$ cat config.mk
export PLATFORM = asap7
export DESIGN_NAME = ex_stage_mc
export DESIGN_NICKNAME = d
export VERILOG_FILES = /design/src/rtl/ex_stage_mc_pkg.sv /design/src/rtl/ex_stage_mc_mdu_iter.sv /design/src/rtl/ex_stage_mc.sv
export SDC_FILE = /design/constraint.sdc
export NUM_CORES = 1
export LEC_CHECK = 0
export BUFFER_PORTS_ARGS = -buffer_cell BUFx2_ASAP7_75t_R
export CAP_MARGIN = 20
export CORE_MARGIN = 1
export CORE_UTILIZATION = 55
export CORNER = BC
export DETAILED_ROUTE_END_ITERATION = 12
export PLACE_DENSITY_LB_ADDON = 0.1
export SKIP_CTS_REPAIR_TIMING = 1
export SLEW_MARGIN = 5
export SYNTH_ARGS = -nofsm -noshare
export SYNTH_HDL_FRONTEND = slang
export SYNTH_SLANG_ARGS = --single-unit
$ cat constraint.sdc
# times in ps, capacitances in fF
create_clock -name clk -period 1715 [get_ports clk]
set_clock_uncertainty 5 [all_clocks]
set_input_delay 0 -clock clk [delete_from_list [all_inputs] [get_ports clk]]
set_output_delay 0 -clock clk [all_outputs]
set_load 1 [all_outputs]
$ cat src/rtl/ex_stage_mc_pkg.sv
// ex_stage_mc_pkg: shared types for the MINA execute stage
// Contents: alu_op_e, op_sel_e, fw_sel_e, mem_op_e, mdu_state_e,
//           ex_params_t / mem_params_t (sized by XLEN / RADDR_W),
//           is_iter() which tells whether an op runs on the multi-cycle unit.
// Config:   EX_STAGE_DIV_EN selects whether DIV/DIVU/REM/REMU are iterative.
package ex_stage_mc_pkg;
    localparam int XLEN    = 32;
    localparam int RADDR_W = 5;

    typedef enum logic [4:0] {
        ALU_ADD, ALU_SUB, ALU_AND, ALU_OR, ALU_XOR, ALU_SLL, ALU_SRL, ALU_SRA,
        ALU_SLT, ALU_SLTU, ALU_MUL, ALU_MULH, ALU_MULHU, ALU_DIV, ALU_DIVU,
        ALU_REM, ALU_REMU
    } alu_op_e;

    typedef enum logic [1:0] {SEL_IA4, SEL_IMM, SEL_REG} op_sel_e;
    typedef enum logic [1:0] {FW_NONE, FW_EX_MEM, FW_MEM_WB} fw_sel_e;
    typedef enum logic [1:0] {MEM_OP_NONE, MEM_OP_LOAD, MEM_OP_STORE} mem_op_e;
    typedef enum logic [1:0] {MDU_IDLE, MDU_BUSY, MDU_DONE} mdu_state_e;

    typedef struct packed {
        alu_op_e             alu_op;
        op_sel_e             a_sel;
        op_sel_e             b_sel;
        logic [XLEN-1:0]     ra_data;
        logic [XLEN-1:0]     rb_data;
        logic [XLEN-1:0]     imm;
        logic [XLEN-1:0]     ia_plus_4;
        logic [RADDR_W-1:0]  rd_addr;
        mem_op_e             mem_op;
    } ex_params_t;

    typedef struct packed {
        logic [RADDR_W-1:0]  rd_addr;
        logic [XLEN-1:0]     rd_data;
        mem_op_e             mem_op;
        logic [XLEN-1:0]     mem_data;
    } mem_params_t;

    function automatic logic is_iter(alu_op_e op);
`ifdef EX_STAGE_DIV_EN
        return op inside {ALU_MUL, ALU_MULH, ALU_MULHU, ALU_DIV, ALU_DIVU, ALU_REM, ALU_REMU};
`else
        return op inside {ALU_MUL, ALU_MULH, ALU_MULHU};
`endif
    endfunction
endpackage

$ cat src/rtl/ex_stage_mc_mdu_iter.sv
// ex_stage_mc_mdu_iter: iterative radix-2 multiplier / restoring divider
// Ports: clk, rst (sync, active-high); start (accepted only in IDLE), flush (abort to IDLE);
//        op, a, b operands sampled on accept; busy (BUSY state), done (DONE state, one cycle);
//        result valid while done.
// Config: EX_STAGE_DIV_EN includes the divider datapath; without it only multiplies run here.
module ex_stage_mc_mdu_iter #(
    parameter int XLEN = 32
) (
    input  logic                     clk,
    input  logic                     rst,
    input  logic                     start,
    input  logic                     flush,
    input  ex_stage_mc_pkg::alu_op_e op,
    input  logic [XLEN-1:0]          a,
    input  logic [XLEN-1:0]          b,
    output logic                     busy,
    output logic                     done,
    output logic [XLEN-1:0]          result
);
    import ex_stage_mc_pkg::*;
    localparam int CW = $clog2(XLEN);

    mdu_state_e state_q, state_d;
    logic [CW-1:0] cnt_q, cnt_d;
    alu_op_e op_q, op_d;
    // mcand: multiplicand or divisor magnitude; shreg: multiplier/product-low or dividend/quotient;
    // acc: product-high or partial remainder
    logic [XLEN-1:0] mcand_q, mcand_d, shreg_q, shreg_d, acc_q, acc_d;
    logic neg_q, neg_d;
    logic signed_in, sa, sb, div_in, div_op, last;
    logic [XLEN-1:0] abs_a, abs_b;
    logic [XLEN:0] mul_sum;
    logic [2*XLEN-1:0] prod_s;
`ifdef EX_STAGE_DIV_EN
    logic div0_q, div0_d, div_ge;
    logic [XLEN:0] div_sh;
    logic [XLEN-1:0] div_rem, quo, rem;
`endif

    always_comb begin
        signed_in = op inside {ALU_MULH, ALU_DIV, ALU_REM};
        sa = signed_in && a[XLEN-1];
        sb = signed_in && b[XLEN-1];
        abs_a = sa ? -a : a;
        abs_b = sb ? -b : b;
        mul_sum = {1'b0, acc_q} + (shreg_q[0] ? {1'b0, mcand_q} : '0);
        last = cnt_q == CW'(XLEN - 1);
        prod_s = neg_q ? -{acc_q, shreg_q} : {acc_q, shreg_q};
`ifdef EX_STAGE_DIV_EN
        div_in = op inside {ALU_DIV, ALU_DIVU, ALU_REM, ALU_REMU};
        div_op = op_q inside {ALU_DIV, ALU_DIVU, ALU_REM, ALU_REMU};
        div_sh = {acc_q, shreg_q[XLEN-1]};
        div_ge = div_sh >= {1'b0, mcand_q};
        div_rem = div_ge ? XLEN'(div_sh - {1'b0, mcand_q}) : div_sh[XLEN-1:0];
        // a zero divisor naturally leaves the dividend as remainder; only the quotient needs forcing
        quo = div0_q ? '1 : neg_q ? -shreg_q : shreg_q;
        rem = neg_q ? -acc_q : acc_q;
        result = op_q == ALU_MUL ? prod_s[XLEN-1:0] :
                 op_q inside {ALU_MULH, ALU_MULHU} ? prod_s[2*XLEN-1:XLEN] :
                 op_q inside {ALU_DIV, ALU_DIVU} ? quo : rem;
        div0_d = div0_q;
`else
        div_in = 1'b0;
        div_op = 1'b0;
        result = op_q == ALU_MUL ? prod_s[XLEN-1:0] : prod_s[2*XLEN-1:XLEN];
`endif
        state_d = state_q;
        cnt_d = cnt_q;
        op_d = op_q;
        mcand_d = mcand_q;
        shreg_d = shreg_q;
        acc_d = acc_q;
        neg_d = neg_q;
        case (state_q)
            MDU_IDLE: if (start) begin
                state_d = MDU_BUSY;
                cnt_d = '0;
                op_d = op;
                mcand_d = div_in ? abs_b : abs_a;
                shreg_d = div_in ? abs_a : abs_b;
                acc_d = '0;
                // REM takes the dividend's sign; MULH/DIV take the product of signs
                neg_d = op == ALU_REM ? sa : sa ^ sb;
`ifdef EX_STAGE_DIV_EN
                div0_d = b == '0;
`endif
            end
            MDU_BUSY: begin
                cnt_d = cnt_q + 1'b1;
                state_d = last ? MDU_DONE : MDU_BUSY;
`ifdef EX_STAGE_DIV_EN
                acc_d = div_op ? div_rem : mul_sum[XLEN:1];
                shreg_d = div_op ? {shreg_q[XLEN-2:0], div_ge} : {mul_sum[0], shreg_q[XLEN-1:1]};
`else
                acc_d = div_op ? acc_q : mul_sum[XLEN:1];
                shreg_d = {mul_sum[0], shreg_q[XLEN-1:1]};
`endif
            end
            default: state_d = MDU_IDLE;
        endcase
        if (flush) begin
            state_d = MDU_IDLE;
            cnt_d = '0;
        end
    end

    always_ff @(posedge clk) begin
        if (rst) begin
            state_q <= MDU_IDLE;
            cnt_q <= '0;
            op_q <= ALU_ADD;
            mcand_q <= '0;
            shreg_q <= '0;
            acc_q <= '0;
            neg_q <= 1'b0;
`ifdef EX_STAGE_DIV_EN
            div0_q <= 1'b0;
`endif
        end else begin
            state_q <= state_d;
            cnt_q <= cnt_d;
            op_q <= op_d;
            mcand_q <= mcand_d;
            shreg_q <= shreg_d;
            acc_q <= acc_d;
            neg_q <= neg_d;
`ifdef EX_STAGE_DIV_EN
            div0_q <= div0_d;
`endif
        end
    end

    assign busy = state_q == MDU_BUSY;
    assign done = state_q == MDU_DONE;
endmodule

$ cat src/rtl/ex_stage_mc.sv
// ex_stage_mc: MINA execute stage with single-cycle ALU and iterative multiply/divide
// Ports: clk, rst (sync, active-high); in_valid + ex_params from ID/EX; ra_sel/rb_sel with
//        rd_data_ex_mem / rd_data_mem_wb forwarding; flush kills the EX instruction;
//        stall holds IF/ID/ID-EX; out_valid + mem_params feed EX/MEM (zero when not valid).
// Config: EX_STAGE_DIV_EN enables the divider; otherwise DIV/DIVU/REM/REMU return 0 in one cycle.
// XLEN/RADDR_W must match the package constants that size the parameter structs.
module ex_stage_mc #(
    parameter int XLEN    = 32,
    parameter int RADDR_W = 5
) (
    input  logic                         clk,
    input  logic                         rst,
    input  logic                         in_valid,
    input  ex_stage_mc_pkg::ex_params_t  ex_params,
    input  ex_stage_mc_pkg::fw_sel_e     ra_sel,
    input  ex_stage_mc_pkg::fw_sel_e     rb_sel,
    input  logic [XLEN-1:0]              rd_data_ex_mem,
    input  logic [XLEN-1:0]              rd_data_mem_wb,
    input  logic                         flush,
    output logic                         stall,
    output logic                         out_valid,
    output ex_stage_mc_pkg::mem_params_t mem_params
);
    import ex_stage_mc_pkg::*;
    localparam int SW = $clog2(XLEN);

    logic [XLEN-1:0] ra_fw, rb_fw, op_a, op_b, alu_res, mdu_res;
    logic [SW-1:0] shamt;
    logic iter, start, busy, done, idle;
    logic [RADDR_W-1:0] rd_addr_q, rd_addr_d;

    always_comb begin
        ra_fw = ra_sel == FW_EX_MEM ? rd_data_ex_mem : ra_sel == FW_MEM_WB ? rd_data_mem_wb : ex_params.ra_data;
        rb_fw = rb_sel == FW_EX_MEM ? rd_data_ex_mem : rb_sel == FW_MEM_WB ? rd_data_mem_wb : ex_params.rb_data;
        op_a = ex_params.a_sel == SEL_IA4 ? ex_params.ia_plus_4 : ex_params.a_sel == SEL_IMM ? ex_params.imm : ra_fw;
        op_b = ex_params.b_sel == SEL_IA4 ? ex_params.ia_plus_4 : ex_params.b_sel == SEL_IMM ? ex_params.imm : rb_fw;
        shamt = op_b[SW-1:0];
        case (ex_params.alu_op)
            ALU_ADD:  alu_res = op_a + op_b;
            ALU_SUB:  alu_res = op_a - op_b;
            ALU_AND:  alu_res = op_a & op_b;
            ALU_OR:   alu_res = op_a | op_b;
            ALU_XOR:  alu_res = op_a ^ op_b;
            ALU_SLL:  alu_res = op_a << shamt;
            ALU_SRL:  alu_res = op_a >> shamt;
            ALU_SRA:  alu_res = $signed(op_a) >>> shamt;
            ALU_SLT:  alu_res = XLEN'($signed(op_a) < $signed(op_b));
            ALU_SLTU: alu_res = XLEN'(op_a < op_b);
            default:  alu_res = '0;
        endcase
        iter = is_iter(ex_params.alu_op);
        start = in_valid && iter && !flush;
        idle = !busy && !done;
        stall = busy || (idle && start);
        rd_addr_d = idle && start ? ex_params.rd_addr : rd_addr_q;
        // DONE presents the iterative result; the still-held ID/EX copy of that op is ignored
        out_valid = !flush && (done || (idle && in_valid && !iter));
        mem_params = '0;
        if (out_valid && done) begin
            mem_params.rd_addr = rd_addr_q;
            mem_params.rd_data = mdu_res;
        end else if (out_valid) begin
            mem_params.rd_addr = ex_params.rd_addr;
            mem_params.rd_data = ex_params.mem_op != MEM_OP_NONE ? op_a + op_b : alu_res;
            mem_params.mem_op = ex_params.mem_op;
            mem_params.mem_data = rb_fw;
        end
    end

    always_ff @(posedge clk) begin
        if (rst) rd_addr_q <= '0;
        else rd_addr_q <= rd_addr_d;
    end

    ex_stage_mc_mdu_iter #(.XLEN(XLEN)) u_mdu (
        .clk    (clk),
        .rst    (rst),
        .start  (start),
        .flush  (flush),
        .op     (ex_params.alu_op),
        .a      (op_a),
        .b      (op_b),
        .busy   (busy),
        .done   (done),
        .result (mdu_res)
    );
endmodule

==> qor.yml, run 1 <==
status:
  status: "completed"
yosys:
  ys_ff_latch: 114
  synth_most_common_cell: "AO21x1"
  synthCells: 3479
  synth_area_um2: 375
  ys.flop_type: "DFFHQNx1"
  ys_warn_count: 1
  syn_avg_cell_area_um2: 0.108
  ys_seq_area_frac: 0.0886
  yosys.area.top_type: "XNOR2x2"
  async_flop_share: 0
  synthTopCellsByArea: "XNOR2x2 9.3%, OA211x2 9.0%, DFFHQNx1 8.9%, AO21x1 8.2%, NAND2x1 7.5%"
  synth_cell_types: 50
  yosys-top-cells-count: "352 x AO21x1, 321 x NAND2x1, 289 x OA211x2, 274 x BUFx2, 233 x OA21x2"
  synth_top_area_share: 0.0932
  syn-num-nets: 3699
critical_path:
  start_kind: "input pin"
  worstPathArrival_ps: 649
  crit_fanout: 75
  worst_ep_required_time_ps: 1710
  crit_path_end_kind: "primary output"
  reg2reg_depth: 17
  regToRegSetupSlack_ps: 1263
  worstSetupPathType: "in2out"
clock_network:
  cts.sinks: 114
  clkLatencyLatePin_ps: 60
  htree_levels: 4
  cts_tree: "done"
  clock_path_buffers: 2
  numCtsBuffers: 17
  clk_pin_slew_ps: 10
  cts-root-buf: "BUFx8"
hold_path:
  hp-class: "in2reg"
  holdPathStages: 3
sta:
  tightest_slew_ps: 263
  fin_crit_sh: 0.382
  maxSlewViolCount: 0
  setup_viol: 0
  fin_hold_ws_ps: 3.98
  tns_ps: 0
  fin_crit_ps: 654
  hold_viol: 0
  rsz0062_at_grt: "no"
  max_freq_ghz: 1.53
  relSlewSlack: 0.177
floorplanning:
  core_area_um2: 676
  die_h_um: 28.1
  ios: 289
  die_x_um: 28.1
  die_area_um2: 790
  initial_core_util: 0.555
  row_count: 96
route:
  route.detailed.drc: 0
  wl_per_cell_um: 3.36
  routed_wl_um: 12800
  ant_nets: 0
  vias_per_cell: 9.32
  dr.pass1.iters: 5
  num_vias: 35400
  drt_iter0_drc: 1063
power_and_ir_drop:
  sw_frac_of_total: 0.406
  power_leakage_nw: 275
  power.share.combinational: 0.617
  ir_drop_mv: 1.28
  p_sw_mw: 0.294
  clockPowerShare: 0.239
  power_frac_seq: 0.144
  power.internal_mw: 0.430
  powerDensity_mw_per_mm2: 1850
grt:
  grt_usage: 0.184
  gr-total-overflow: 0
  grt_pass1_vias: 30200
  grt_pass1_wl_um: 18200
  grt_max_degree: 76
cells_and_area:
  layout.nets: 3760
  n_fill_cell: 3911
  diodes: 0
  syn_to_final_growth_pct: 4.61
  drive_gt1_frac: 0.468
placement:
  place_congestion: 0.721
  place_hpwl_um: 10200
  port_buffers: 288
job:
  maxCapViolations: 0
## flip-flops by register name, summed over array words and instances (netlist names)
signal / flops
u_mdu.acc_q: 32
u_mdu.mcand_q: 32
u_mdu.op_q: 5
u_mdu.cnt_q: 5
u_mdu.shreg_q: 32
u_mdu.neg_q: 1
u_mdu.state_q: 2
rd_addr_q: 5
## cells in the final DEF, fill, tap and decap left out, drive strengths merged, types with 48 or more instances in the layout
cell	count
XNOR2	220
OR3	136
OAI22	76
AND2	204
OR2	160
AND3	111
NAND2	322
DFFHQN	114
OA211	289
AO21	353
MAJ	67
OAI21	78
OA21	233
NOR2	188
BUF	368
AOI21	48
INV	226
AO221	54
## power groups by stage
| stage | clock network (mW) | registers, mW | logic, mW |
|---|---|---|---|
| after floorplan | 0 | 0.106 | 0.368 |
| after global placement | 0 | 0.107 | 0.432 |
| after detailed placement | 0 | 0.107 | 0.435 |
| after CTS | 0.174 | 0.104 | 0.435 |
| after global routing | 0.178 | 0.104 | 0.454 |
| final | 0.173 | 0.104 | 0.447 |
## cell type report
type	instances	area [um^2]	area share
flip-flops and latches	114	33.3	0.0848
repair buffers	347	25.9	0.0661
clock inverters	11	1.27	0.00323
well taps	241	7.03	0.0179
clock buffers	21	6.53	0.0166
multi-input cells	2844	309	0.787
inverters	216	9.49	0.0242
## kinds of logic after synthesis
logic type      synth area share
fa+ha+maj                 0.0256
xor+xnor                   0.113
buf+inv                   0.0887
simple gates               0.298
compound gates             0.386
flops                     0.0886
## worst max-delay path: stages
cell and delay (ps):
BUFx2 58, INVx1 75, AO21x1 33, OR2x2 21, NAND2x1 8, BUFx3 53
INVx2 28, BUFx3 45, OA211x2 71, AO21x1 19, AND2x2 15, AO21x1 18
OA211x2 23, AO21x1 17, OA21x2 20, OAI22x1 11, AO221x1 27, BUFx2 16
## path summary, 6_finish.rpt
path                               start                       endpoint
min reg2reg   u_mdu.op_q[4]$_SDFFE_PP0P_     u_mdu.op_q[4]$_SDFFE_PP0P_
max                       ex_params[135]                 mem_params[63]
max reg2reg  u_mdu.acc_q[1]$_SDFFE_PP0P_   u_mdu.acc_q[28]$_SDFFE_PP0P_
min                                  rst  u_mdu.shreg_q[1]$_SDFFE_PP0P_
## stage by stage
step	std cells	util	worst slack (ps)	cell area [um^2]	power, mW
final	3794	0.580	1061	392	0.724
after global routing	3794	0.580	1068	392	0.736
after CTS	3759	0.576	1116	390	0.713
after detailed placement	3727	0.565	1117	382	0.542
after global placement	3727	0.565	1127	382	0.539
after floorplan	3479	-	1099	375	0.474
## metal layers
layer / GRT usage / up-vias / routed length (um)
M1: - / 12500 / -
M2: 0.411 / 18900 / 4230
M3: 0.373 / 3509 / 6040
M4: 0.0649 / 437 / 1960
M5: 0.0459 / 28 / 487
M6: 0.00101 / 8 / 17
M7: 0.00359 / - / 27
No activity file was read; power rests on OpenSTA's default activity.
==> run 2: changes to the inputs <==
clock period = 630 ps   (was 1715 ps; I/O delays follow)
==> run 2 against run 1 <==
Cell count up 0.32%. Highest routed layer unchanged. Largest power group unchanged. The flow now finishes with violations (hold timing). Non-clock buffer count rose by 12. Largest cell class unchanged. First-iteration DRC count grew 1.3%.
==> qor.yml, run 2 (synthesis gave the netlist of run 1 again) <==
route:
  route.detailed.drc: 0
  num_vias: 35200
  dr.pass1.iters: 4
  drt_iter0_drc: 1077
  vias_per_cell: 9.25
  ant_nets: 0
  wl_per_cell_um: 3.29
  routed_wl_um: 12500
sta:
  relSlewSlack: 0.255
  fin_crit_ps: 516
  tns_ps: 0
  setup_viol: 0
  tightest_slew_ps: 238
  max_freq_ghz: 1.94
  fin_hold_ws_ps: -0.0741
  maxSlewViolCount: 0
  fin_crit_sh: 0.820
  fin_ws_ps: 114
  rsz0062_at_grt: "no"
  hold_viol: 1
floorplanning:
  die_x_um: 28.1
  row_count: 96
  ios: 289
  initial_core_util: 0.555
  die_area_um2: 790
  core_area_um2: 676
  die_h_um: 28.1
critical_path:
  max_stage_delay_ps: 45
  worstSetupPathType: "in2out"
  worstPathArrival_ps: 511
  start_kind: "input pin"
  worst_ep_required_time_ps: 625
  crit_fanout: 68
  cp_slowest_cell: "BUFx3"
  crit_path_end_kind: "primary output"
  worstPathCellList: "BUFx3 -> BUFx6f -> NAND2x1 -> OA211x2 -> OAI21x1 -> NAND2x1 -> XOR2x2 -> OA31x2 -> OAI21x1 -> AO221x1 -> AO21x1 -> MAJx2 -> OR5x1 -> OA211x2 -> OAI22x1 -> BUFx2"
clock_network:
  htree_levels: 4
  clk_pin_slew_ps: 12
  cts.sinks: 114
  clock_path_buffers: 2
  cts-root-buf: "BUFx8"
  clkLatencyLatePin_ps: 63
  numCtsBuffers: 17
  cts_tree: "done"
placement:
  place_hpwl_um: 10200
  place_ws_ps: 149
  port_buffers: 288
  place_congestion: 0.766
cells_and_area:
  multi_input_area_um2: 309
  layout.nets: 3772
  n_fill_cell: 3922
  final_common_cell: "AO21x1"
  final_cell_mix: "352 x AO21x1, 322 x BUFx2, 319 x NAND2x1"
  syn_to_final_growth_pct: 4.95
  final-seq-area_um2: 33.3
  top_regs: "u_mdu.acc_q (32), u_mdu.mcand_q (32), u_mdu.shreg_q (32)"
  diodes: 0
  drive_gt1_frac: 0.470
power_and_ir_drop:
  powerDensity_mw_per_mm2: 4970
  ir_drop_mv: 3.43
  power_leakage_nw: 275
status:
  status: "complete, but fails checks"
  failed_checks: "hold timing"
job:
  maxCapViolations: 0
grt:
  gr-total-overflow: 0
  grt_pass1_wl_um: 17900
  grt_pass1_vias: 30000
  grt_max_degree: 90
  grt_usage: 0.181
hold_path:
  hp-class: "in2reg"
-- run 2: cell count changes in the layout (fill, tap and decap cells not counted), moves of 2 or more --
cell	previous run	this run
BUFx2	320	322
CKINVDCx5p33	1	3
INVx5	6	2
INVx6	1	4
BUFx3	26	32
BUFx6f	0	5
-- run 2: worst max-delay path, delay by kind of cell --
kind	cells	cell delay (ps)
AOI/OAI and AO/OA	8	166
xor gates and xnor gates	1	44
adders and majority gates	1	22
buffers and inverters	3	107
and+or+nand+nor	3	101
-- run 2: layout make-up --
type,instances,share of cell area
multi-input cells,2844,0.785
flip-flops and latches,114,0.0845
repair buffers,359,0.0686
inverters,216,0.0241
well taps,241,0.0179
clock buffers,19,0.0152
clock inverters,13,0.00507
-- run 2: worst paths after layout --
| path | from | endpoint | slack [ps] | depth (start not counted) |
|---|---|---|---|---|
| worst max-delay path | rb_sel[0] | mem_params[34] | 114 | 16 |
| worst max register to register | u_mdu.shreg_q[0]$_SDFFE_PP0P_ | u_mdu.acc_q[28]$_SDFFE_PP0P_ | 170 | 18 |
| worst min-delay path | rst | u_mdu.shreg_q[1]$_SDFFE_PP0P_ | -0.07 | 3 |
| worst min register to register | u_mdu.op_q[4]$_SDFFE_PP0P_ | u_mdu.op_q[4]$_SDFFE_PP0P_ | 39 | 2 |
-- run 2: routing by layer --
| layer | up-vias | track usage | routed length, um | part of all wire |
|---|---|---|---|---|
| M5 | 20 | 0.0463 | 513 | 0.041 |
| M6 | 4 | 0.00249 | 24 | 0.0019 |
| M2 | 18800 | 0.409 | 4130 | 0.33 |
| M1 | 12600 | - | - | - |
| M4 | 425 | 0.0502 | 1850 | 0.15 |
| M7 | - | 0.00162 | 10 | 0.00080 |
| M3 | 3416 | 0.368 | 5980 | 0.48 |
-- run 2: through the flow --
stage | cells | power (mW) | hold WS [ps] | util | instance area (um^2)
floorplan | 3479 | 1.29 | 3.67 | - | 375
global placement | 3738 | 1.46 | 18.5 | 0.567 | 383
detailed placement | 3738 | 1.47 | 18.5 | 0.567 | 383
CTS | 3770 | 1.93 | -47.4 | 0.578 | 391
global route | 3806 | 1.99 | 0.449 | 0.582 | 394
finish | 3806 | 1.96 | -0.0741 | 0.582 | 394
-- run 2: report_power, final --
| group | total [mW] | internal, mW | switching (mW) |
|---|---|---|---|
| Clock | 0.462 | 0.291 | 0.170 |
| Combinational | 1.21 | 0.580 | 0.630 |
| Sequential | 0.283 | 0.278 | 0.00481 |
==> run 3: changes to the inputs <==
clock period = 440 ps   (was 630 ps; I/O delays follow)
==> run 3 against run 2 <==
The flow now finishes without violations. Largest cell class unchanged. Utilization up 1.8 points. Via count up 2.2%. Flip-flop and latch count unchanged. Count of clock-buffer cells in the layout up 2. Sequential power up 43%.
==> qor.yml, run 3 (synthesis gave the netlist of run 1 again) <==
critical_path:
  crit_fanout: 6
  crit_path_start: "u_mdu.shreg_q[0]$_SDFFE_PP0P_"
  cp_num_cells: 15
  cp_slowest_cell: "DFFHQNx2"
  reg2reg_depth: 18
  start_kind: "flip-flop"
  worstPathArrival_ps: 429
  worstPathCellList: "BUFx6f -> AND5x2 -> AND3x4 -> AND3x4 -> AND2x4 -> AND5x2 -> AND2x2 -> AND4x2 -> AND4x1 -> AO21x1 -> XNOR2x2 -> NOR2x1 -> AO21x1 -> AO222x2 -> BUFx3"
  critPathCapture: "mem_params[62]"
  crit_buf_inv: 2
  timing.rr.end: "u_mdu.acc_q[28]$_SDFFE_PP0P_"
  worstReg2RegStart: "u_mdu.shreg_q[0]$_SDFFE_PP0P_"
  regToRegSetupSlack_ps: 22
  worst_ep_required_time_ps: 435
  crit_path_end_kind: "primary output"
  max_stage_delay_ps: 44
  worstSetupPathType: "reg2out"
  cp_top_family: "simple AND/OR/NAND/NOR gates"
clock_network:
  numCtsBuffers: 17
  cts_tree: "done"
  clkLatencyLatePin_ps: 62
  cts.sinks: 114
  htree_levels: 4
  clk_pin_slew_ps: 11
  cts-root-buf: "BUFx8"
  clock_path_buffers: 2
job:
  maxCapViolations: 0
floorplanning:
  die_x_um: 28.1
  die_h_um: 28.1
  ios: 289
  row_count: 96
  initial_core_util: 0.555
  core_area_um2: 676
  die_area_um2: 790
cells_and_area:
  drive_gt1_frac: 0.488
  syn_to_final_growth_pct: 8.23
  top_regs: "u_mdu.acc_q (32), u_mdu.mcand_q (32), u_mdu.shreg_q (32)"
  final_common_cell: "AO21x1"
  layout.nets: 3881
  final-seq-area_um2: 33.3
  multi_input_area_um2: 310
  n_fill_cell: 3785
  diodes: 0
  final_cell_mix: "352 x AO21x1, 321 x BUFx2, 319 x NAND2x1"
placement:
  place_hpwl_um: 10500
  place_ws_ps: 13.7
  port_buffers: 288
  place_congestion: 0.771
sta:
  fin_ws_ps: 5.61
  fin_crit_ps: 434
  setup_viol: 0
  rsz0062_at_grt: "yes"
  max_freq_ghz: 2.30
  relSlewSlack: 0.243
  tightest_slew_ps: 242
  tns_ps: 0
  maxSlewViolCount: 0
  hold_viol: 0
  fin_crit_sh: 0.987
route:
  dr.pass1.iters: 7
  wl_per_cell_um: 3.28
  ant_nets: 0
  vias_per_cell: 9.19
  drt_iter0_drc: 1036
  route.detailed.drc: 0
  routed_wl_um: 12900
  num_vias: 36000
power_and_ir_drop:
  power_leakage_nw: 288
  ir_drop_mv: 4.96
  powerDensity_mw_per_mm2: 7150
status:
  status: "completed"
grt:
  grt_pass1_wl_um: 18300
  grt_pass1_vias: 30600
  gr-total-overflow: 0
  grt_max_degree: 68
  grt_usage: 0.185
hold_path:
  hp-class: "in2reg"
run 3: changes by cell type in the layout (fill, tap and decap cells not counted), sizes merged:
cell,before,now
BUF,378,489
CKINVDC,3,5
INV,226,222
run 3: worst min-delay path by stage:
stage                                     to    startpoint  slack (ps)  depth (start not counted)
5_1_grt            rd_addr_q[1]$_SDFFE_PP0P_  ex_params[3]           3                          6
3_3_place_gp       rd_addr_q[3]$_SDFFE_PP0P_  ex_params[5]          18                          2
6_report           rd_addr_q[2]$_SDFFE_PP0P_  ex_params[4]           4                          6
3_5_place_dp       rd_addr_q[0]$_SDFFE_PP0P_  ex_params[2]          18                          2
4_1_cts            rd_addr_q[0]$_SDFFE_PP0P_  ex_params[2]         -47                          2
2_1_floorplan  u_mdu.state_q[0]$_SDFFE_PP0P_         flush           4                          2
run 3: worst min-delay path: stages:
cell	delay, ps
BUFx2	11
BUFx2	12
BUFx2	13
BUFx2	12
OA211x2	21
BUFx2	13
run 3: stage by stage:
stage / std cells / hold WS, ps / total power, mW / utilization / instance area [um^2]
2_1_floorplan: 3479 / 3.67 / 1.85 / - / 376
3_3_place_gp: 3837 / 18.4 / 2.14 / 0.581 / 393
3_5_place_dp: 3837 / 18.4 / 2.15 / 0.581 / 393
4_1_cts: 3869 / -46.8 / 2.85 / 0.594 / 402
5_1_grt: 3915 / 2.52 / 2.95 / 0.600 / 406
6_report: 3915 / 4.47 / 2.90 / 0.600 / 406
run 3: cell type report:
| cell class | count | share of cell area |
|---|---|---|
| tap | 241 | 0.0173 |
| multi-input combinational | 2844 | 0.763 |
| clock inverter | 11 | 0.00557 |
| clock buffer | 21 | 0.0166 |
| sequential | 114 | 0.0820 |
| timing repair buffer | 468 | 0.0925 |
| inverter | 216 | 0.0234 |
run 3: report_power, final:
| part | switching, mW | internal, mW | total, mW |
|---|---|---|---|
| Sequential | 0.00660 | 0.399 | 0.405 |
| Combinational | 0.924 | 0.863 | 1.79 |
| Clock | 0.244 | 0.465 | 0.709 |
run 3: per-layer routing:
layer	global-route usage	vias up	routed length, um
M1	-	12800	-
M2	0.410	19300	4210
M3	0.383	3430	6230
M4	0.0597	439	1890
M5	0.0457	24	483
M6	0.00101	10	21
M7	0.00176	-	20
